`src/rtl/mem_pkg.sv`:
```
// mem_pkg: definitions shared between DataMemory benches and the load/store unit.
//   SIZE_*      - access-size encodings on the DataMemory Size pins.
//   lsu_state_e - load/store unit controller state encodings.
package mem_pkg;

  localparam logic [1:0] SIZE_BYTE = 2'b00;
  localparam logic [1:0] SIZE_HALF = 2'b01;
  localparam logic [1:0] SIZE_WORD = 2'b10;
  localparam logic [1:0] SIZE_ILL  = 2'b11;

  typedef enum logic [1:0] {
    IDLE   = 2'b00,
    ACCESS = 2'b01,
    RESP   = 2'b10
  } lsu_state_e;

endpackage

```
`src/rtl/load_extend.sv`:
```
// load_extend: right-justified load data extension (combinational).
//   i_size   - access size (byte/half/word); other encodings pass data through.
//   i_signed - 1 = sign-extend byte/half, 0 = zero-extend.
//   i_din    - raw data from DataMemory DO; upper bits don't-care for byte/half.
//   o_dout   - extended result.
module load_extend
  import mem_pkg::*;
#(
  parameter int DATA_W = 32
) (
  input  logic [1:0]        i_size,
  input  logic              i_signed,
  input  logic [DATA_W-1:0] i_din,
  output logic [DATA_W-1:0] o_dout
);

  // NOTE: assign a default before the case so every path drives o_dout and no latch is inferred.
  always_comb begin
    o_dout = i_din;
    case (i_size)
      SIZE_BYTE: o_dout = {{(DATA_W-8){i_signed & i_din[7]}}, i_din[7:0]};
      SIZE_HALF: o_dout = {{(DATA_W-16){i_signed & i_din[15]}}, i_din[15:0]};
      default:   o_dout = i_din;
    endcase
  end

endmodule

```
`src/rtl/load_store_unit.sv`:
```
// load_store_unit: memory-stage controller directly upstream of DataMemory.
// Accepts one load/store at a time, checks alignment, drives DataMemory for a
// single ACCESS cycle, and returns a tagged (data or fault) response.
//   clk, reset           - clock; synchronous active-high reset.
//   req_*                - request handshake (valid/ready) and request fields.
//   mem_A/DI/Size/RW/E   - DataMemory pins; mem_DO is its combinational read data.
//   rsp_*                - response handshake (valid/ready) with data, tag, fault.
module load_store_unit
  import mem_pkg::*;
#(
  parameter int ADDR_W = 8,
  parameter int DATA_W = 32,
  parameter int TAG_W  = 5
) (
  input  logic              clk,
  input  logic              reset,
  input  logic              req_valid,
  output logic              req_ready,
  input  logic              req_load,
  input  logic [1:0]        req_size,
  input  logic              req_signed,
  input  logic [ADDR_W-1:0] req_addr,
  input  logic [DATA_W-1:0] req_wdata,
  input  logic [TAG_W-1:0]  req_tag,
  output logic [ADDR_W-1:0] mem_A,
  output logic [DATA_W-1:0] mem_DI,
  input  logic [DATA_W-1:0] mem_DO,
  output logic [1:0]        mem_Size,
  output logic              mem_RW,
  output logic              mem_E,
  output logic              rsp_valid,
  input  logic              rsp_ready,
  output logic [DATA_W-1:0] rsp_data,
  output logic [TAG_W-1:0]  rsp_tag,
  output logic              rsp_fault
);

  lsu_state_e        r_state;
  lsu_state_e        w_next_state;
  logic              r_load;
  logic              r_signed;
  logic [TAG_W-1:0]  r_tag;
  logic              w_accept;
  logic              w_misaligned;
  logic              w_illegal;
  logic [DATA_W-1:0] w_ext_data;

  assign req_ready = (r_state == IDLE) && !reset;
  assign w_accept  = req_valid && req_ready;

  // Halfwords need addr[0]==0, words need addr[1:0]==0; bytes are always aligned.
  always_comb begin
    w_misaligned = 1'b0;
    case (req_size)
      SIZE_HALF: w_misaligned = req_addr[0];
      SIZE_WORD: w_misaligned = |req_addr[1:0];
      default:   w_misaligned = 1'b0;
    endcase
  end

  assign w_illegal = (req_size == SIZE_ILL) || w_misaligned;

  // mem_Size holds the registered request size throughout ACCESS, so it
  // doubles as the extension select.
  load_extend #(
    .DATA_W (DATA_W)
  ) u_load_extend (
    .i_size   (mem_Size),
    .i_signed (r_signed),
    .i_din    (mem_DO),
    .o_dout   (w_ext_data)
  );

  always_comb begin
    w_next_state = r_state;
    case (r_state)
      IDLE:    if (w_accept) w_next_state = w_illegal ? RESP : ACCESS;
      ACCESS:  w_next_state = RESP;
      RESP:    if (rsp_ready) w_next_state = IDLE;
      default: w_next_state = IDLE;
    endcase
  end

  // NOTE: sequential state uses non-blocking assignments so every register samples pre-edge values.
  always_ff @(posedge clk) begin
    if (reset) r_state <= IDLE;
    else       r_state <= w_next_state;
  end

  always_ff @(posedge clk) begin
    if (reset) begin
      mem_A     <= '0;
      mem_DI    <= '0;
      mem_Size  <= SIZE_WORD;
      mem_RW    <= 1'b0;
      mem_E     <= 1'b0;
      rsp_valid <= 1'b0;
      rsp_data  <= '0;
      rsp_tag   <= '0;
      rsp_fault <= 1'b0;
      r_load    <= 1'b0;
      r_signed  <= 1'b0;
      r_tag     <= '0;
    end else begin
      // Write strobes are single-cycle pulses; address/data/size hold their
      // last values outside ACCESS.
      mem_E  <= 1'b0;
      mem_RW <= 1'b0;
      case (r_state)
        IDLE: begin
          if (w_accept) begin
            if (w_illegal) begin
              // Faults skip ACCESS entirely and never touch the memory pins.
              rsp_valid <= 1'b1;
              rsp_fault <= 1'b1;
              rsp_data  <= '0;
              rsp_tag   <= req_tag;
            end else begin
              mem_A    <= req_addr;
              mem_Size <= req_size;
              r_load   <= req_load;
              r_signed <= req_signed;
              r_tag    <= req_tag;
              if (!req_load) begin
                mem_DI <= req_wdata;
                mem_E  <= 1'b1;
                mem_RW <= 1'b1;
              end
            end
          end
        end
        ACCESS: begin
          rsp_valid <= 1'b1;
          rsp_fault <= 1'b0;
          rsp_tag   <= r_tag;
          rsp_data  <= r_load ? w_ext_data : '0;
        end
        RESP: begin
          if (rsp_ready) rsp_valid <= 1'b0;
        end
        default: ;
      endcase
    end
  end

endmodule

```
`config.mk`:
```
export PLATFORM = ihp-sg13g2
export DESIGN_NAME = load_store_unit
export DESIGN_NICKNAME = d
export VERILOG_FILES = /design/src/rtl/mem_pkg.sv /design/src/rtl/load_extend.sv /design/src/rtl/load_store_unit.sv
export SDC_FILE = /design/constraint.sdc
export NUM_CORES = 1
export LEC_CHECK = 0
export BUFFER_PORTS_ARGS = -buffer_cell sg13g2_buf_4
export CAP_MARGIN = 20
export CORE_MARGIN = 20
export CORE_UTILIZATION = 51
export DETAILED_ROUTE_END_ITERATION = 12
export PLACE_DENSITY_LB_ADDON = 0.1
export REMOVE_ABC_BUFFERS = 1
export SLEW_MARGIN = 20
export SYNTH_ARGS = -nofsm -noshare
export SYNTH_HDL_FRONTEND = slang
export SYNTH_HIERARCHICAL = 1
export SYNTH_SLANG_ARGS = --single-unit
```
`constraint.sdc`:
```
create_clock -name clk -period 1.5 [get_ports clk]
set_input_delay 0.075 -clock clk [delete_from_list [all_inputs] [get_ports clk]]
set_output_delay 0.075 -clock clk [all_outputs]
set_load 0.01 [all_outputs]
```
`ihp-sg13g2_excerpts/config.mk`:
```
# Some lines of ihp-sg13g2/config.mk
# A value set with ?= is a default, which the design's own settings replace.
export DONT_USE_CELLS += \
sg13g2_lgcp_1 \
sg13g2_sighold \
sg13g2_slgcp_1 \
sg13g2_dfrbp_2
export CORE_MARGIN ?= 17.5
export PLACE_DENSITY ?= 0.65
export MIN_ROUTING_LAYER    ?= Metal2
export MAX_ROUTING_LAYER    ?= Metal5
```
`ihp-sg13g2_excerpts/tech.lef`:
```
# Some lines of ihp-sg13g2/lef/sg13g2_tech.lef
LAYER Metal1
  TYPE ROUTING ;
  DIRECTION HORIZONTAL ;
  PITCH 0.42 ;
  WIDTH 0.16 ;
END Metal1
LAYER Metal2
  TYPE ROUTING ;
  DIRECTION VERTICAL ;
  PITCH 0.48 ;
  WIDTH 0.20 ;
END Metal2
LAYER Metal3
  TYPE ROUTING ;
  DIRECTION HORIZONTAL ;
  PITCH 0.42 ;
  WIDTH 0.20 ;
END Metal3
LAYER Metal4
  TYPE ROUTING ;
  DIRECTION VERTICAL ;
  PITCH 0.48 ;
  WIDTH 0.20 ;
END Metal4
LAYER Metal5
  TYPE ROUTING ;
  DIRECTION HORIZONTAL ;
  PITCH 0.42 ;
  WIDTH 0.20 ;
END Metal5
# Some lines of ihp-sg13g2/lef/sg13g2_stdcell.lef
SITE CoreSite
  CLASS CORE ;
  SIZE 0.48 BY 3.78 ;
END CoreSite
```
`ihp-sg13g2_excerpts/setRC.tcl`:
```
# Some lines of ihp-sg13g2/setRC.tcl
# kohm/um and pF/um, for estimates until the routed wires are extracted.
set_layer_rc -layer Metal2 -resistance 2.53519E-03 -capacitance 1.69121E-04
set_layer_rc -layer Metal3 -resistance 1.54329E-03 -capacitance 1.82832E-04
set_layer_rc -layer Metal4 -resistance 6.31424E-04 -capacitance 1.66454E-04
set_layer_rc -layer Metal5 -resistance 6.84051E-04 -capacitance 8.57431E-05
set_wire_rc -signal -resistance 2.07259E-03 -capacitance 1.73072E-04
set_wire_rc -clock -resistance 2.48603E-03 -capacitance 1.44812E-04
```
`ihp-sg13g2_excerpts/cells.lib`:
```
/* An excerpt, not the whole library; the values are those that the flow read. It holds, for a
   selection of cell families, the type with the most instances after synthesis of the first run.
   Some cells of the worst setup path after layout of the first run are included. Delay tables are
   given for some arcs of that path. Of an arc's conditions, only those that set its delay on the
   path are kept. Further tables are examples, with their first few index points only. Everything
   else is left out. */
/* ihp-sg13g2/lib/sg13g2_stdcell_typ_1p20V_25C.lib */
library (sg13g2_stdcell_typ_1p20V_25C) {
  delay_model : table_lookup;
  capacitive_load_unit (1,pf);
  leakage_power_unit : "1pW";
  time_unit : "1ns";
  voltage_unit : "1V";
  nom_temperature : 25;
  nom_voltage : 1.2;
  operating_conditions (sg13g2_stdcell_typ_1p20V_25C) {
    process : 1;
    temperature : 25;
    voltage : 1.2;
  }
  lu_table_template (TIMING_DELAY_7x7ds1) {
    variable_1 : input_net_transition;
    variable_2 : total_output_net_capacitance;
  }
  power_lut_template (passive_POWER_7x1ds1) {
    variable_1 : input_transition_time;
  }
  cell (sg13g2_and2_1) {
    area : 9.072;
    pin (X) {
      direction : "output";
      function : "(A*B)";
      timing () {
        related_pin : "B";
        timing_sense : positive_unate;
        timing_type : combinational;
        cell_fall (TIMING_DELAY_7x7ds1) {
          index_1 ("0.0186, 0.0966, 0.174, 0.3294, 0.6408, 1.263, 2.5074");
          index_2 ("0.001, 0.0234, 0.039, 0.0648, 0.108, 0.18, 0.3");
          values ( \
            "0.0614448, 0.117965, 0.153018, 0.210706, 0.306659, 0.466508, 0.732921", \
            "0.0973659, 0.155017, 0.190214, 0.247848, 0.344, 0.503835, 0.770086", \
            "0.120862, 0.179861, 0.215178, 0.272913, 0.36892, 0.528953, 0.795142", \
            "0.154212, 0.216689, 0.252002, 0.309939, 0.406068, 0.566132, 0.832455", \
            "0.199945, 0.269128, 0.304506, 0.362277, 0.458214, 0.618285, 0.88465", \
            "0.256306, 0.336777, 0.373573, 0.431159, 0.526749, 0.68673, 0.952606", \
            "0.325908, 0.424188, 0.463893, 0.524454, 0.62005, 0.77953, 1.04597" \
          );
        }
      }
    }
    pin (A) {
      direction : "input";
      capacitance : 0.00254256;
      rise_capacitance : 0.00254437;
      fall_capacitance : 0.00254074;
    }
    pin (B) {
      direction : "input";
      capacitance : 0.00253612;
      rise_capacitance : 0.0025895;
      fall_capacitance : 0.00248274;
    }
  }
  cell (sg13g2_buf_4) {
    area : 14.5152;
    pin (X) {
      direction : "output";
      function : "A";
      timing () {
        related_pin : "A";
        timing_sense : positive_unate;
        timing_type : combinational;
        cell_fall (TIMING_DELAY_7x7ds1) {
          index_1 ("0.0186, 0.0966, 0.174, 0.3294, 0.6408, 1.263, 2.5074");
          index_2 ("0.001, 0.0936, 0.156, 0.2592, 0.432, 0.72, 1.2");
          values ( \
            "0.0624446, 0.126646, 0.162059, 0.219971, 0.3164, 0.47678, 0.744084", \
            "0.0998451, 0.165055, 0.200625, 0.258456, 0.354944, 0.515315, 0.782426", \
            "0.124525, 0.191821, 0.227359, 0.285247, 0.381483, 0.541902, 0.809068", \
            "0.159644, 0.231784, 0.267445, 0.325087, 0.421314, 0.581694, 0.848629", \
            "0.206049, 0.287523, 0.324136, 0.381138, 0.476863, 0.636349, 0.903047", \
            "0.260422, 0.356317, 0.393672, 0.451581, 0.546171, 0.704788, 0.970741", \
            "0.316414, 0.433542, 0.476436, 0.536923, 0.632485, 0.792146, 1.05667" \
          );
        }
      }
    }
    pin (A) {
      direction : "input";
      capacitance : 0.00370215;
      rise_capacitance : 0.0038592;
      fall_capacitance : 0.00354511;
    }
  }
  cell (sg13g2_dfrbpq_1) {
    area : 48.9888;
    cell_leakage_power : 510.516;
    pin (Q) {
      direction : "output";
      function : "IQ";
    }
    pin (CLK) {
      direction : "input";
      capacitance : 0.00276968;
      rise_capacitance : 0.00296935;
      fall_capacitance : 0.00253673;
      internal_power () {
        rise_power (passive_POWER_7x1ds1) {
          index_1 ("0.0186, 0.0966, 0.174");
          values ( \
            "0.0110468, 0.0106605, 0.0106869" \
          );
        }
      }
    }
    pin (D) {
      direction : "input";
      capacitance : 0.00141962;
      rise_capacitance : 0.00140953;
      fall_capacitance : 0.00142972;
    }
    pin (RESET_B) {
      direction : "input";
      capacitance : 0.00508666;
      rise_capacitance : 0.00509659;
      fall_capacitance : 0.00507838;
    }
    ff (IQ,IQN) {
      clear : "RESET_B'";
      clocked_on : "CLK";
      next_state : "D";
    }
  }
  cell (sg13g2_mux2_1) {
    area : 18.144;
    cell_leakage_power : 246.339;
    pin (X) {
      direction : "output";
      function : "(!S*A0)+(S*A1)";
      timing () {
        related_pin : "S";
        timing_sense : negative_unate;
        timing_type : combinational;
        when : "(A0 * !A1)";
        cell_fall (TIMING_DELAY_7x7ds1) {
          index_1 ("0.0186, 0.0966, 0.174, 0.3294, 0.6408, 1.263, 2.5074");
          index_2 ("0.001, 0.0234, 0.039, 0.0648, 0.108, 0.18, 0.3");
          values ( \
            "0.138607, 0.204684, 0.240811, 0.299048, 0.395457, 0.555442, 0.821987", \
            "0.171992, 0.237997, 0.274246, 0.332492, 0.428918, 0.58914, 0.855724", \
            "0.193266, 0.259153, 0.295551, 0.353757, 0.450214, 0.610351, 0.876965", \
            "0.223782, 0.289763, 0.326061, 0.384371, 0.480781, 0.640974, 0.90745", \
            "0.268417, 0.334422, 0.370815, 0.429111, 0.525507, 0.685743, 0.952196", \
            "0.330238, 0.396961, 0.433315, 0.491585, 0.588106, 0.748273, 1.01484", \
            "0.412935, 0.481315, 0.517845, 0.576458, 0.672935, 0.833431, 1.0999" \
          );
        }
      }
    }
    pin (A0) {
      direction : "input";
      capacitance : 0.00278055;
      rise_capacitance : 0.00282301;
      fall_capacitance : 0.00273808;
    }
    pin (A1) {
      direction : "input";
      capacitance : 0.00288461;
      rise_capacitance : 0.0029269;
      fall_capacitance : 0.00284232;
    }
    pin (S) {
      direction : "input";
      capacitance : 0.00505031;
      rise_capacitance : 0.00509659;
      fall_capacitance : 0.00500403;
    }
  }
  cell (sg13g2_nor2b_1) {
    area : 9.072;
    cell_leakage_power : 130.258;
    pin (Y) {
      direction : "output";
      function : "!(A+!B_N)";
    }
    pin (A) {
      direction : "input";
      capacitance : 0.00292348;
      rise_capacitance : 0.00299738;
      fall_capacitance : 0.00284958;
    }
    pin (B_N) {
      direction : "input";
      capacitance : 0.00226593;
      rise_capacitance : 0.00229613;
      fall_capacitance : 0.00223574;
    }
  }
}
```
# [Word-level counts from Yosys, hierarchy flattened]
# Index checks and enable logic that the tools add are counted.
[totals] register_bits=91
[classes] n_eq_ne=9 muxes=19 n_reduce_logical=15 n_bitwise=6
[op_table] op="$pmux 32 s2" n=2
[op_table] op="$mux 32" n=3
[op_table] op="$mux 5" n=2
[op_table] op="$pmux 5 s2" n=1
[op_table] op="$reduce_and 4->1" n=2
[op_table] op="$eq 2x1->1 const B" n=3
[op_table] op="$eq 2x2->1 const B" n=3
[op_table] op="$mux 2" n=3
[op_table] op="$ne 2x2->1 const B" n=3
[op_table] op="$pmux 2 s3" n=1
[op_table] op="$reduce_and 3->1" n=2
[op_table] op="$logic_not 2->1" n=2
[op_table] op="$mux 1" n=4
[op_table] op="$not 1->1" n=4
[op_table] op="$pmux 1 s2" n=2
[op_table] op="$reduce_or 4->1" n=1
[op_table] op="$pmux 1 s3" n=1
[op_table] op="$reduce_bool 3->1" n=1
[op_table] op="$and 1x1->1" n=2
[op_table] op="$logic_and 1x1->1" n=2
[op_table] op="$reduce_and 2->1" n=1
[op_table] op="$reduce_bool 2->1" n=1
[op_table] op="$reduce_or 2->1" n=1
[op_table] op="$logic_not 1->1" n=1
[op_table] op="$logic_or 1x1->1" n=1

# [Depth between registers and ports, before layout]
# Gate-level depths: netlist of the first run.
[logic_depth] ltp_word=6 mapped_depth=7 mapped_depth_nobuf=4

# [Cells and area by module]
# The synthesis of the first run kept the hierarchy.
[modules_own_cells] module="load_store_unit" area_each_um2=7181.4 instances=1 cells_each=356
[modules_own_cells] module="load_extend" area_each_um2=682.2 instances=1 cells_each=57

# [Least setup slack after synthesis of the first run]
# OpenSTA, ideal clock, no wires.
[synth_path] kind="reg-to-reg" from="register r_state[0]" to="register mem_DI[15]" path_slack_ns=0.336 arrival_ns=1.042 stages_incl_launch_ff=7 path_buffers=2 required_ns=1.378 setup_time_ns=0.122 cell_sequence="dfrbpq_1 > buf_8 > nor3_2 > nand2_2 > nor3_2 > buf_8 > mux2_1"
[synth_via] elab_chain_len=4
[synth_lines] item="from (decl)" line="load_store_unit.sv:38" rtl="lsu_state_e r_state;"
[synth_lines] item="from (signal assigned)" line="load_store_unit.sv:87" rtl="else r_state <= w_next_state;"
[synth_lines] item="$logic_not 2->1" line="load_store_unit.sv:48" rtl="assign req_ready = (r_state == IDLE) && !reset;"
[synth_lines] item="$logic_and 1x1->1" line="load_store_unit.sv:48"
[synth_lines] item="via req_ready" line="load_store_unit.sv:18" rtl="output logic req_ready,"
[synth_lines] item="$logic_and 1x1->1" line="load_store_unit.sv:49" rtl="assign w_accept = req_valid && req_ready;"
[synth_lines] item="$reduce_and 4->1 (no line)"
[synth_lines] item="to (signal assigned)" line="load_store_unit.sv:125" rtl="mem_DI <= req_wdata;"
[synth_lines] item="to (decl)" line="load_store_unit.sv:26" rtl="output logic [DATA_W-1:0] mem_DI,"
# The timed path passes the listed nets, and every way through them passes these cells.
# A chain may end at the register's enable or synchronous reset.

# [Worst setup path after layout of the first run]
[layout_path] from="input port req_addr[0]" to="register mem_DI[25]"
[layout_via] elab_chain_len=5
[layout_lines] item="from (decl)" line="load_store_unit.sv:22" rtl="input logic [ADDR_W-1:0] req_addr,"
[layout_lines] item="$reduce_or 2->1" line="load_store_unit.sv:56" rtl="SIZE_WORD: w_misaligned = |req_addr[1:0];"
[layout_lines] item="$pmux 1 s2 (*)" line="load_store_unit.sv:54" rtl="case (req_size)"
[layout_lines] item="$logic_or 1x1->1 (*)" line="load_store_unit.sv:61" rtl="assign w_illegal = (req_size == SIZE_ILL) || w_misaligned;"
[layout_lines] item="$not 1->1 (no line) (*)"
[layout_lines] item="$reduce_and 4->1 (no line) (*)"
# Mark *: on every way between the ends. The rest lies on a longest branch, timed or not.

# [The excerpt's cells in the synthesized netlist of the first run]
[synth_cell_usage] cell="dfrbpq_1" n=91 area_um2=4458.0
[synth_cell_usage] cell="mux2_1" n=56 area_um2=1016.1
[synth_cell_usage] cell="nor2b_1" n=48 area_um2=435.5
[synth_cell_usage] cell="and2_1" n=20 area_um2=181.4
[synth_cell_usage] cell="buf_4" n=3 area_um2=43.5
[synth_cell_usage] cell="types not in the excerpt (23)" n=195 area_um2=1729.1
[synth_cell_usage] cell="all cells" n=413 area_um2=7863.6

# [Worst setup path after layout of the first run, arc by arc]
# Extracted parasitics: loads include the wires, and delays are computed at the effective capacitance, not at the whole load.
[layout_path_start] kind="input-to-reg" input_arrival_ns=0.0750
[layout_arcs] cell="dlygate4sd3_1" pins="A -> X" edges="fall -> fall" input_wire_delay_ns=0.0000 in_slew_ns=0.0001 fanout=1 load_pF=0.0114 cell_delay_ns=0.3848 t_out_ns=0.4599
[layout_arcs] cell="buf_4" pins="A -> X" edges="fall -> fall" input_wire_delay_ns=0.0002 in_slew_ns=0.0618 fanout=3 load_pF=0.0156 cell_delay_ns=0.0933 t_out_ns=0.5534
[layout_arcs] cell="or3_1" pins="B -> X" edges="fall -> fall" input_wire_delay_ns=0.0002 in_slew_ns=0.0277 fanout=3 load_pF=0.0122 cell_delay_ns=0.1690 t_out_ns=0.7225
[layout_arcs] cell="and2_1" pins="B -> X" edges="fall -> fall" input_wire_delay_ns=0.0000 in_slew_ns=0.0610 fanout=4 load_pF=0.0166 cell_delay_ns=0.1208 t_out_ns=0.8433
[layout_arcs] cell="nor3_2" pins="B -> Y" edges="fall -> rise" input_wire_delay_ns=0.0002 in_slew_ns=0.0610 fanout=3 load_pF=0.0198 cell_delay_ns=0.1627 t_out_ns=1.0062
[layout_arcs] cell="buf_1" pins="A -> X" edges="rise -> rise" input_wire_delay_ns=0.0004 in_slew_ns=0.1555 fanout=5 load_pF=0.0343 cell_delay_ns=0.1959 t_out_ns=1.2024
[layout_arcs] cell="buf_2" pins="A -> X" edges="rise -> rise" input_wire_delay_ns=0.0005 in_slew_ns=0.1459 fanout=8 load_pF=0.0524 cell_delay_ns=0.1883 t_out_ns=1.3912
[layout_arcs] cell="mux2_1" pins="S -> X" edges="rise -> fall" input_wire_delay_ns=0.0011 in_slew_ns=0.1141 fanout=1 load_pF=0.0040 cell_delay_ns=0.1857 t_out_ns=1.5781
[layout_path_end] arrival_ns=1.5781 required_ns=1.7105 path_slack_ns=0.1324

==> results of run 1 <==
[final timing paths]
check                                    end  slack (ns)  depth (start not counted)
worst max register to register    mem_DI[25]        0.18                          6
worst max-delay path              mem_DI[25]        0.13                          8
worst min register to register  rsp_data[20]        0.30                          2
worst min-delay path                  r_load        0.01                          4
[logic make-up after synthesis]
kind of cell	synth area share
simple gates	0.145
flops	0.567
buf+inv	0.0731
compound gates	0.0826
mux	0.132
other cells	0.000923
[cells in the final DEF (no fill, tap or decap)]
cell,netlist,routed
buf_2,2,7
and3_1,1,1
a21oi_1,1,1
tiehi,1,91
or2_1,1,1
a22oi_1,1,1
nor2b_1,48,48
dlygate4sd3_1,0,61
mux2_1,56,56
buf_4,3,169
nor2_2,1,1
nand2_1,37,37
nor2b_2,1,1
o21ai_1,36,36
mux2_2,1,1
nor2_1,11,11
or3_1,2,2
nor3_2,2,2
dfrbpq_1,91,91
a21o_1,17,17
buf_1,22,27
inv_1,39,44
and2_1,20,20
buf_8,6,16
a221oi_1,6,6
nand3_1,2,2
nand2b_1,3,3
nand3b_1,1,1
nand2_2,1,1
[critical path, delay by kind of cell]
| kind | cells | cell delay [ns] |
|---|---|---|
| buf+inv | 4 | 0.86 |
| simple gates | 3 | 0.45 |
| mux | 1 | 0.19 |
[area by class of cell]
| class | instances | share of cell area |
|---|---|---|
| Inverter | 39 | 0.0173 |
| Timing Repair Buffer | 263 | 0.301 |
| Multi-Input combinational cell | 249 | 0.230 |
| Sequential cell | 91 | 0.363 |
| Tie cell | 91 | 0.0538 |
| Clock buffer | 17 | 0.0319 |
| Clock inverter | 5 | 0.00222 |
[cell usage after synthesis, types with 2 or more instances]
cell / instances
buf_8: 6
a221oi_1: 6
and2_1: 20
or3_1: 2
nor2b_1: 48
nor3_2: 2
o21ai_1: 36
nand2b_1: 3
nand2_1: 37
buf_2: 2
buf_1: 22
inv_1: 39
dfrbpq_1: 91
buf_4: 3
mux2_1: 56
nor2_1: 11
nand3_1: 2
a21o_1: 17
[registers in the layout, summed over array words and instances, names as in the netlist]
register	count
rsp_data	32
mem_E	1
rsp_fault	1
r_signed	1
rsp_tag	5
mem_A	8
mem_Size	2
r_tag	5
rsp_valid	1
mem_DI	32
r_state	2
r_load	1
[per-stage QoR]
| stage | total power [mW] | TNS (ns) | area [um2] |
|---|---|---|---|
| CTS | 5.43 | 0 | 12200 |
| global placement | 3.92 | 0 | 10800 |
| finish | 5.40 | 0 | 12300 |
| floorplan | 3.65 | -6.09 | 8150 |
| global route | 5.58 | 0 | 12300 |
| detailed placement | 3.93 | 0 | 10900 |
[power by group through the flow]
stage | registers, mW | logic [mW] | clock network (mW)
finish | 3.42 | 0.596 | 1.39
global route | 3.42 | 0.641 | 1.51
floorplan | 3.46 | 0.193 | 0
global placement | 3.45 | 0.471 | 0
CTS | 3.42 | 0.582 | 1.43
detailed placement | 3.45 | 0.480 | 0
[routing by layer]
layer | global-route usage | vias to the layer above | part of all wire | routed length (um)
Metal5 | 0 | - | 0 | 0
Metal3 | 0.140 | 54 | 0.42 | 7870
Metal2 | 0.251 | 1623 | 0.57 | 10600
Metal4 | 0.000684 | 0 | 0.014 | 262
Metal1 | - | 1996 | - | -
==> impl_metrics.json, run 1 <==
{
  "grt_pass1_vias": 4049,
  "syn_to_final_growth_pct": 56.0,
  "cp-end-kind": "flop",
  "intPower_mw": 4.57,
  "clock_latency_ns": 0.33,
  "crit_arrival_ns": 1.58,
  "grt_max_degree": 17,
  "seq_area_um2": 4460,
  "hpwl_mm": 13.9,
  "peakVddDrop_v": 0.00839,
  "core-area_um2": 15000,
  "required_ns": 1.71,
  "clock_path_buffers": 2,
  "routed_wl_mm": 18.7,
  "crit_type": "input port to flop",
  "slew_headroom": 0.836,
  "power_frac_comb": 0.110,
  "drv_cap": 0,
  "fin_crit_ns": 1.37,
  "dieWidth_um": 164,
  "startpoint": "req_addr[0]",
  "avgRoutedWirePerCell_um": 24.8,
  "maxSlewViolCount": 0,
  "setup_ws_ns": 0.132,
  "syn_inst": 413,
  "io_pins": 169,
  "post-route-period-util": 0.912,
  "vias": 3673,
  "r2r_start": "r_state[0]",
  "synthesis.area_um2": 7860,
  "yosys_most_used_dff": "dfrbpq_1",
  "grt.total_usage": 0.0947,
  "post-place-ws_ns": 0.189,
  "holdCritStartpoint": "req_valid",
  "cts_tree": "built",
  "cts_resized": 0,
  "grt_pass1_wl_mm": 28.4,
  "antenna_cells": 0,
  "dp.cells": 672,
  "yosysTopAreaCell": "dfrbpq_1",
  "tapCellCount": 0,
  "min_path_type": "input port to flop",
  "seq_area_frac_synth": 0.567,
  "p_per_area_nw_per_um2": 441,
  "cts_hold_buffers": 59,
  "ant_nets": 0,
  "nNetsFinal": 837,
  "cts_buffers": 17,
  "final_util": 0.819,
  "die_area_um2": 27000,
  "netlist.area_leader.share": 0.567,
  "tightestPinTransition_ns": 0.411,
  "synth_area_leaders": "dfrbpq_1 57%, mux2_1 13%, nor2b_1 5.5%, o21ai_1 4.2%, nand2_1 3.4%",
  "switchingPower_uw": 830,
  "cts-root-buf": "buf_4",
  "multi_input_area_um2": 2820,
  "antenna_found_initial": 0,
  "p_clk_frac": 0.257,
  "setup_viol": 0,
  "drc": 0,
  "drt_pass1_iterations": 4,
  "cts_setup_buffers": 0,
  "p_seq_frac": 0.633,
  "nFillCells": 528,
  "port-buffer-count": 168,
  "final-hold-violation-count": 0,
  "clk_pin_slew_ns": 0.03,
  "status": "finished, violations left",
  "critPathLaunchType": "input port",
  "gp_congestion": 0.566,
  "cpMaxStageDelayCell": "dlygate4sd3_1",
  "leakage_nw": 292,
  "path_cells": "dlygate4sd3_1, buf_4, or3_1, and2_1, nor3_2, buf_1, buf_2, mux2_1",
  "rsz0062_at_grt": "false",
  "finalNonFillerCells": 755,
  "viasPerCell": 4.86,
  "violations": "max-fanout violations",
  "first_iter_violations": 152,
  "fp.dieH_um": 164,
  "synth-seq-cells": 91,
  "max_freq_ghz": 0.731,
  "row_count": 32,
  "cp_max_fo": 8,
  "drive_gt1_frac": 0.262,
  "grt-ovfl-total": 0,
  "htreeDepth": 4,
  "clock_skew_ns": 0.00494,
  "cts.sinks": 91,
  "synth_warnings": 4,
  "swShare": 0.154,
  "holdWs_ns": 0.0138,
  "fanout_violations": 1,
  "syn_avg_cell_area_um2": 19.0,
  "slowest_delay_ns": 0.38,
  "synth_cell_type_count": 28,
  "initial_utilization": 0.525
}
(Power assumes the default switching activity.)
==> inputs of run 2 (changes only) <==
--- a/config.mk
+++ b/config.mk
@@ -7,8 +7,10 @@
 export LEC_CHECK = 0
 export BUFFER_PORTS_ARGS = -buffer_cell sg13g2_buf_4
 export CAP_MARGIN = 20
+export CELL_PAD_IN_SITES_DETAIL_PLACEMENT = 1
+export CELL_PAD_IN_SITES_GLOBAL_PLACEMENT = 1
 export CORE_MARGIN = 20
-export CORE_UTILIZATION = 51
+export CORE_UTILIZATION = 40
 export DETAILED_ROUTE_END_ITERATION = 12
 export PLACE_DENSITY_LB_ADDON = 0.1
 export REMOVE_ABC_BUFFERS = 1
==> constraint.sdc (replaced) <==
create_clock -name clk -period 1.4 [get_ports clk]
set_input_delay 0.07 -clock clk [delete_from_list [all_inputs] [get_ports clk]]
set_output_delay 0.07 -clock clk [all_outputs]
set_load 0.01 [all_outputs]
==> run 2 against run 1 <==
Against the previous run:
- the flow still finishes with violations (max-fanout violations)
- power is 27% higher
- clock skew is 0.0013 ns lower
- sequential share of layout area is 1.1 points lower
- non-clock buffer count is 2 higher
- hold slack better by 0.028 ns
- clock power is 82% higher
- count of clock-buffer cells in the layout stayed put
- register-to-register slack worse by 0.07 ns
- critical path depth stayed put
- cell area is 3.2% higher
- sequential power is 7.3% higher
- highest routed layer unchanged
==> impl_metrics.json, run 2 (synthesized netlist as in run 1, its figures left out) <==
{
  "drive_gt1_frac": 0.267,
  "tapCellCount": 0,
  "gp_congestion": 0.558,
  "avgRoutedWirePerCell_um": 27.3,
  "core-area_um2": 19000,
  "cts_tree": "built",
  "port-buffer-count": 168,
  "die_area_um2": 32500,
  "layout_common_cells": "168 x buf_4, 91 x dfrbpq_1, 91 x tiehi",
  "maxSlewViolCount": 0,
  "mostFrequentLayoutCell": "buf_4",
  "drt_pass1_iterations": 4,
  "p_per_area_nw_per_um2": 540,
  "status": "finished, violations left",
  "io_pins": 169,
  "cts-root-buf": "buf_8",
  "max_freq_ghz": 0.752,
  "post-route-period-util": 0.950,
  "htreeDepth": 4,
  "cp-end-kind": "flop",
  "grt_pass1_wl_mm": 31.3,
  "cts.sinks": 91,
  "clock_latency_ns": 0.29,
  "holdPathStages": 3,
  "critPathLaunchType": "input port",
  "cts_setup_buffers": 0,
  "crit_type": "input port to flop",
  "min_path_type": "input port to flop",
  "violations": "max-fanout violations",
  "routed_wl_mm": 20.6,
  "tightestPinTransition_ns": 0.287,
  "row_count": 36,
  "r2r_start": "r_state[0]",
  "slowest_delay_ns": 0.37,
  "initial_utilization": 0.414,
  "dieWidth_um": 180,
  "nNetsFinal": 839,
  "slew_headroom": 0.886,
  "rsz0062_at_grt": "false",
  "cp_max_fo": 8,
  "fanout_violations": 1,
  "peakVddDrop_v": 0.0111,
  "place_area_um2": 10900,
  "setup_viol": 0,
  "fp.dieH_um": 180,
  "cpMaxStageDelayCell": "dlygate4sd3_1",
  "ant_nets": 0,
  "grt.total_usage": 0.0863,
  "rr_worst_depth": 6,
  "hold_end": "mem_DI[15]",
  "antenna_cells": 0,
  "clock_path_buffers": 2,
  "grt_pass1_vias": 4207,
  "final-hold-violation-count": 0,
  "antenna_found_initial": 0,
  "grt-ovfl-total": 0,
  "r2r_end": "mem_DI[11]",
  "cts_buffers": 17,
  "dp.cells": 677,
  "required_ns": 1.57,
  "vias": 3682,
  "fin_crit_ns": 1.33,
  "holdCritStartpoint": "req_wdata[15]",
  "path_cells": "dlygate4sd3_1, buf_4, or3_1, and2_1, nor3_2, buf_2, buf_2, mux2_1",
  "first_iter_violations": 170,
  "final_area_um2": 12700,
  "clock_skew_ns": 0.00360,
  "drv_cap": 0,
  "viasPerCell": 4.86,
  "finalNonFillerCells": 757,
  "clk_pin_slew_ns": 0.03,
  "crit_top_cell": "buf_2",
  "drc": 0,
  "syn_to_final_growth_pct": 61.1,
  "reg.largest.list": "mem_DI x32, rsp_data x32, mem_A x8",
  "ff2ff_setup_slack_ns": 0.11,
  "grt_max_degree": 17,
  "crit_arrival_ns": 1.50,
  "leakage_nw": 437,
  "hpwl_mm": 15.5
}
run 2: changes by cell type in the layout (fill, tap and decap cells not counted), sizes merged:
| cell | previous run | this run |
|---|---|---|
| buf | 219 | 224 |
| dlygate4sd3 | 61 | 58 |
run 2: layout make-up:
class	count	area (um2)
clock inverter	5	27.2
fill	1156	6340
inverter	39	212
multi-input combinational	249	2830
timing repair buffer	265	3730
clock buffer	17	749
sequential	91	4460
tie	91	660
run 2: per-layer routing:
| metal | vias to the layer above | track usage | routed length (um) |
|---|---|---|---|
| Metal5 | - | 0 | 0 |
| Metal1 | 2010 | - | - |
| Metal3 | 16 | 0.122 | 8280 |
| Metal2 | 1656 | 0.237 | 12300 |
| Metal4 | 0 | 0 | 97 |
run 2: how the worst max path moves through the flow:
stage	depth (start not counted)	from	to	slack, ns
finish	8	req_addr[0]	mem_DI[11]	0.07
global route	8	req_size[0]	mem_DI[7]	0.01
CTS	6	r_state[0]	rsp_data[18]	0.03
detailed placement	6	r_state[0]	rsp_data[18]	0.05
global placement	6	r_state[0]	mem_DI[26]	0.17
floorplan	4	r_state[0]	mem_DI[0]	-0.29
run 2: where the power goes:
part	total [mW]	switching, mW	internal [mW]
combinational	0.643	0.242	0.400
clock	2.53	0.809	1.72
sequential	3.67	0.0371	3.63
run 2: worst max-delay path, delay by kind of cell:
family | cells | cell delay, ns
mux | 1 | 0.19
simple gates | 3 | 0.41
buf+inv | 4 | 0.82
run 2: metrics by stage:
| stage | setup slack, ns | utilization | power [mW] | TNS [ns] | hold WS [ns] |
|---|---|---|---|---|---|
| 3_5_place_dp | 0.0452 | 0.575 | 4.23 | 0 | 0.238 |
| 5_1_grt | 0.0103 | 0.666 | 7.02 | 0 | 0.0234 |
| 3_3_place_gp | 0.165 | 0.575 | 4.21 | 0 | 0.231 |
| 2_1_floorplan | -0.287 | - | 3.91 | -9.62 | 0.123 |
| 4_1_cts | 0.0265 | 0.666 | 6.86 | 0 | 0.0253 |
| 6_report | 0.0706 | 0.666 | 6.84 | 0 | 0.0418 |
run 2: timing repair:
| action | in CTS | in global routing |
|---|---|---|
| setup endpoints to repair | 0 | 8 |
| hold buffers | 58 | 0 |
| resized for setup | 0 | 1 |
| endpoints found under the hold margin | 62 | 0 |
==> inputs of run 3 (changes only) <==
--- a/config.mk
+++ b/config.mk
@@ -10,9 +10,10 @@
 export CELL_PAD_IN_SITES_DETAIL_PLACEMENT = 1
 export CELL_PAD_IN_SITES_GLOBAL_PLACEMENT = 1
 export CORE_MARGIN = 20
-export CORE_UTILIZATION = 40
+export CORE_UTILIZATION = 36
 export DETAILED_ROUTE_END_ITERATION = 12
 export PLACE_DENSITY_LB_ADDON = 0.1
+export RECOVER_POWER = 100
 export REMOVE_ABC_BUFFERS = 1
 export SLEW_MARGIN = 20
 export SYNTH_ARGS = -nofsm -noshare
==> constraint.sdc (replaced) <==
create_clock -name clk -period 1.14 [get_ports clk]
set_input_delay 0.057 -clock clk [delete_from_list [all_inputs] [get_ports clk]]
set_output_delay 0.057 -clock clk [all_outputs]
set_load 0.01 [all_outputs]
==> run 3 against run 2 <==
Against the previous run:
- cell count rose by 1.1%
- wire length decreased by 1.9%
- the run still ends with max-fanout violations unresolved
- combinational power rose by 19%
- largest cell class unchanged
- critical path type is now flop to flop
- register-to-register slack worse by 0.04 ns
- clock skew about the same
- sequential share of layout area increased by 0.73 points
- first-iteration DRC count down 24%
- cell area shrank 2.0%
- via count is 0.19% higher
==> impl_metrics.json, run 3 (synthesized netlist as in run 1, its figures left out) <==
{
  "status": "finished, violations left",
  "violations": "max-fanout violations",
  "path_cells": "buf_1, inv_1, o21ai_1, a221oi_1, dlygate4sd3_1",
  "critPathLaunchType": "flop",
  "grt.total_usage": 0.0777,
  "reg.largest.list": "mem_DI x32, rsp_data x32, mem_A x8",
  "fp.dieH_um": 188,
  "io_pins": 169,
  "antenna_cells": 0,
  "initial_utilization": 0.372,
  "required_ns": 1.32,
  "avgRoutedWirePerCell_um": 26.4,
  "finalPower_mw": 8.37,
  "port-buffer-count": 168,
  "htreeDepth": 4,
  "setup_tns_ns": 0,
  "tapCellCount": 0,
  "core-area_um2": 21200,
  "grt_pass1_wl_mm": 30.6,
  "nNetsFinal": 847,
  "gr-usage-metal4": 0,
  "p_per_area_nw_per_um2": 675,
  "drt-metal2-wl_mm": 11.1,
  "wl_metal3_mm": 9.05,
  "maxSlewViolCount": 0,
  "clock_latency_ns": 0.29,
  "intPower_mw": 7.04,
  "post-route-period-util": 0.934,
  "cp_max_fo": 4,
  "critical_path_buf_inv_count": 3,
  "cts_tree": "built",
  "grt_use_metal2": 0.197,
  "cp_top_family": "buffers and inverters",
  "holdCritStartpoint": "req_wdata[15]",
  "post-place-ws_ns": -0.0399,
  "grt_pass1_vias": 4236,
  "die_area_um2": 35300,
  "tightestPinTransition_ns": 0.340,
  "ant_nets": 0,
  "drv_cap": 0,
  "gp_congestion": 0.564,
  "crit_type": "flop to flop",
  "p_seq_frac": 0.538,
  "min_path_type": "input port to flop",
  "use_metal3": 0.123,
  "startpoint": "r_state[1]",
  "drive_gt1_frac": 0.166,
  "leakage_nw": 570,
  "slowest_delay_ns": 0.40,
  "first_iter_violations": 130,
  "grt-ovfl-total": 0,
  "cpMaxStageDelayCell": "dlygate4sd3_1",
  "row_count": 38,
  "cp-end-kind": "flop",
  "clock_path_buffers": 2,
  "r2r_start": "r_state[1]",
  "cts-root-buf": "buf_8",
  "layout_common_cells": "91 x dfrbpq_1, 91 x tiehi, 86 x buf_4",
  "setup_viol": 0,
  "dr_wl_metal4_um": 92,
  "crit_arrival_ns": 1.24,
  "clk_pin_slew_ns": 0.03,
  "clock_skew_ns": 0.00354,
  "final-hold-violation-count": 0,
  "top_usage_layer": "Metal2",
  "power_frac_comb": 0.092,
  "grt_max_degree": 17,
  "cts.sinks": 91,
  "cts_buffers": 17,
  "antenna_found_initial": 0,
  "drc": 0,
  "hpwl_mm": 15.5,
  "drt_pass1_iterations": 4,
  "syn_to_final_growth_pct": 57.8,
  "vias": 3689,
  "fanout_violations": 1,
  "peakVddDrop_v": 0.0119,
  "rsz0062_at_grt": "false",
  "dieWidth_um": 188,
  "p_clk_frac": 0.371,
  "fin_crit_ns": 1.07,
  "routed_wl_mm": 20.2,
  "switchingPower_mw": 1.33,
  "setup_ws_ns": 0.0748,
  "swShare": 0.159,
  "final_util": 0.586,
  "max_freq_ghz": 0.939,
  "viasPerCell": 4.82,
  "slew_headroom": 0.864
}
## run 3: cell count changes in the layout (fill, tap and decap cells not counted), sizes merged
cell,change
buf,-21
dlygate4sd2,+28
dlygate4sd3,+1
## run 3: path summary, 6_finish.rpt
check	cells after the start	slack [ns]	to
setup / recovery	5	0.07	rsp_valid
hold / removal	3	0.02	mem_DI[15]
setup reg to reg	5	0.07	rsp_valid
hold reg to reg	2	0.29	rsp_data[24]
## run 3: stage by stage
step	hold slack, ns	instances	area [um2]
finish	0.0216	765	12400
global route	0.0137	765	12400
CTS	0.00857	761	12700
detailed placement	0.227	680	11000
global placement	0.217	680	11000
floorplan	0.110	470	8150
## run 3: area by class of cell
cell class / instances / area, um2
flip-flops and latches: 91 / 4460
fillers: 1364 / 8760
clock buffers: 17 / 749
multi-input cells: 249 / 2820
clock inverters: 5 / 27.2
tie cells: 91 / 660
repair buffers: 273 / 3480
inverters: 39 / 212
## run 3: worst reg2reg max path, stage delays in order (launching register included)
cell	delay [ns]
dfrbpq_1	0.19
buf_1	0.10
inv_1	0.09
o21ai_1	0.08
a221oi_1	0.09
dlygate4sd3_1	0.40
## run 3: timing repair
item	in CTS	in global routing
hold endpoints to repair	63	0
endpoints found under the setup margin	0	26
hold buffers	59	0
gates resized for setup	0	10
setup buffers	0	4
## run 3: power groups by stage
| stage | Sequential (mW) | Combinational, mW | Clock, mW |
|---|---|---|---|
| after global placement | 4.54 | 0.658 | 0 |
| final | 4.50 | 0.767 | 3.10 |
| after floorplan | 4.55 | 0.254 | 0 |
| after CTS | 4.51 | 0.803 | 3.18 |
| after global routing | 4.51 | 0.831 | 3.28 |
| after detailed placement | 4.54 | 0.669 | 0 |
## run 3: layer usage
metal,vias up,share of wire
Metal3,15,0.45
Metal1,2018,-
Metal5,-,0
Metal4,0,0.0045
Metal2,1656,0.55
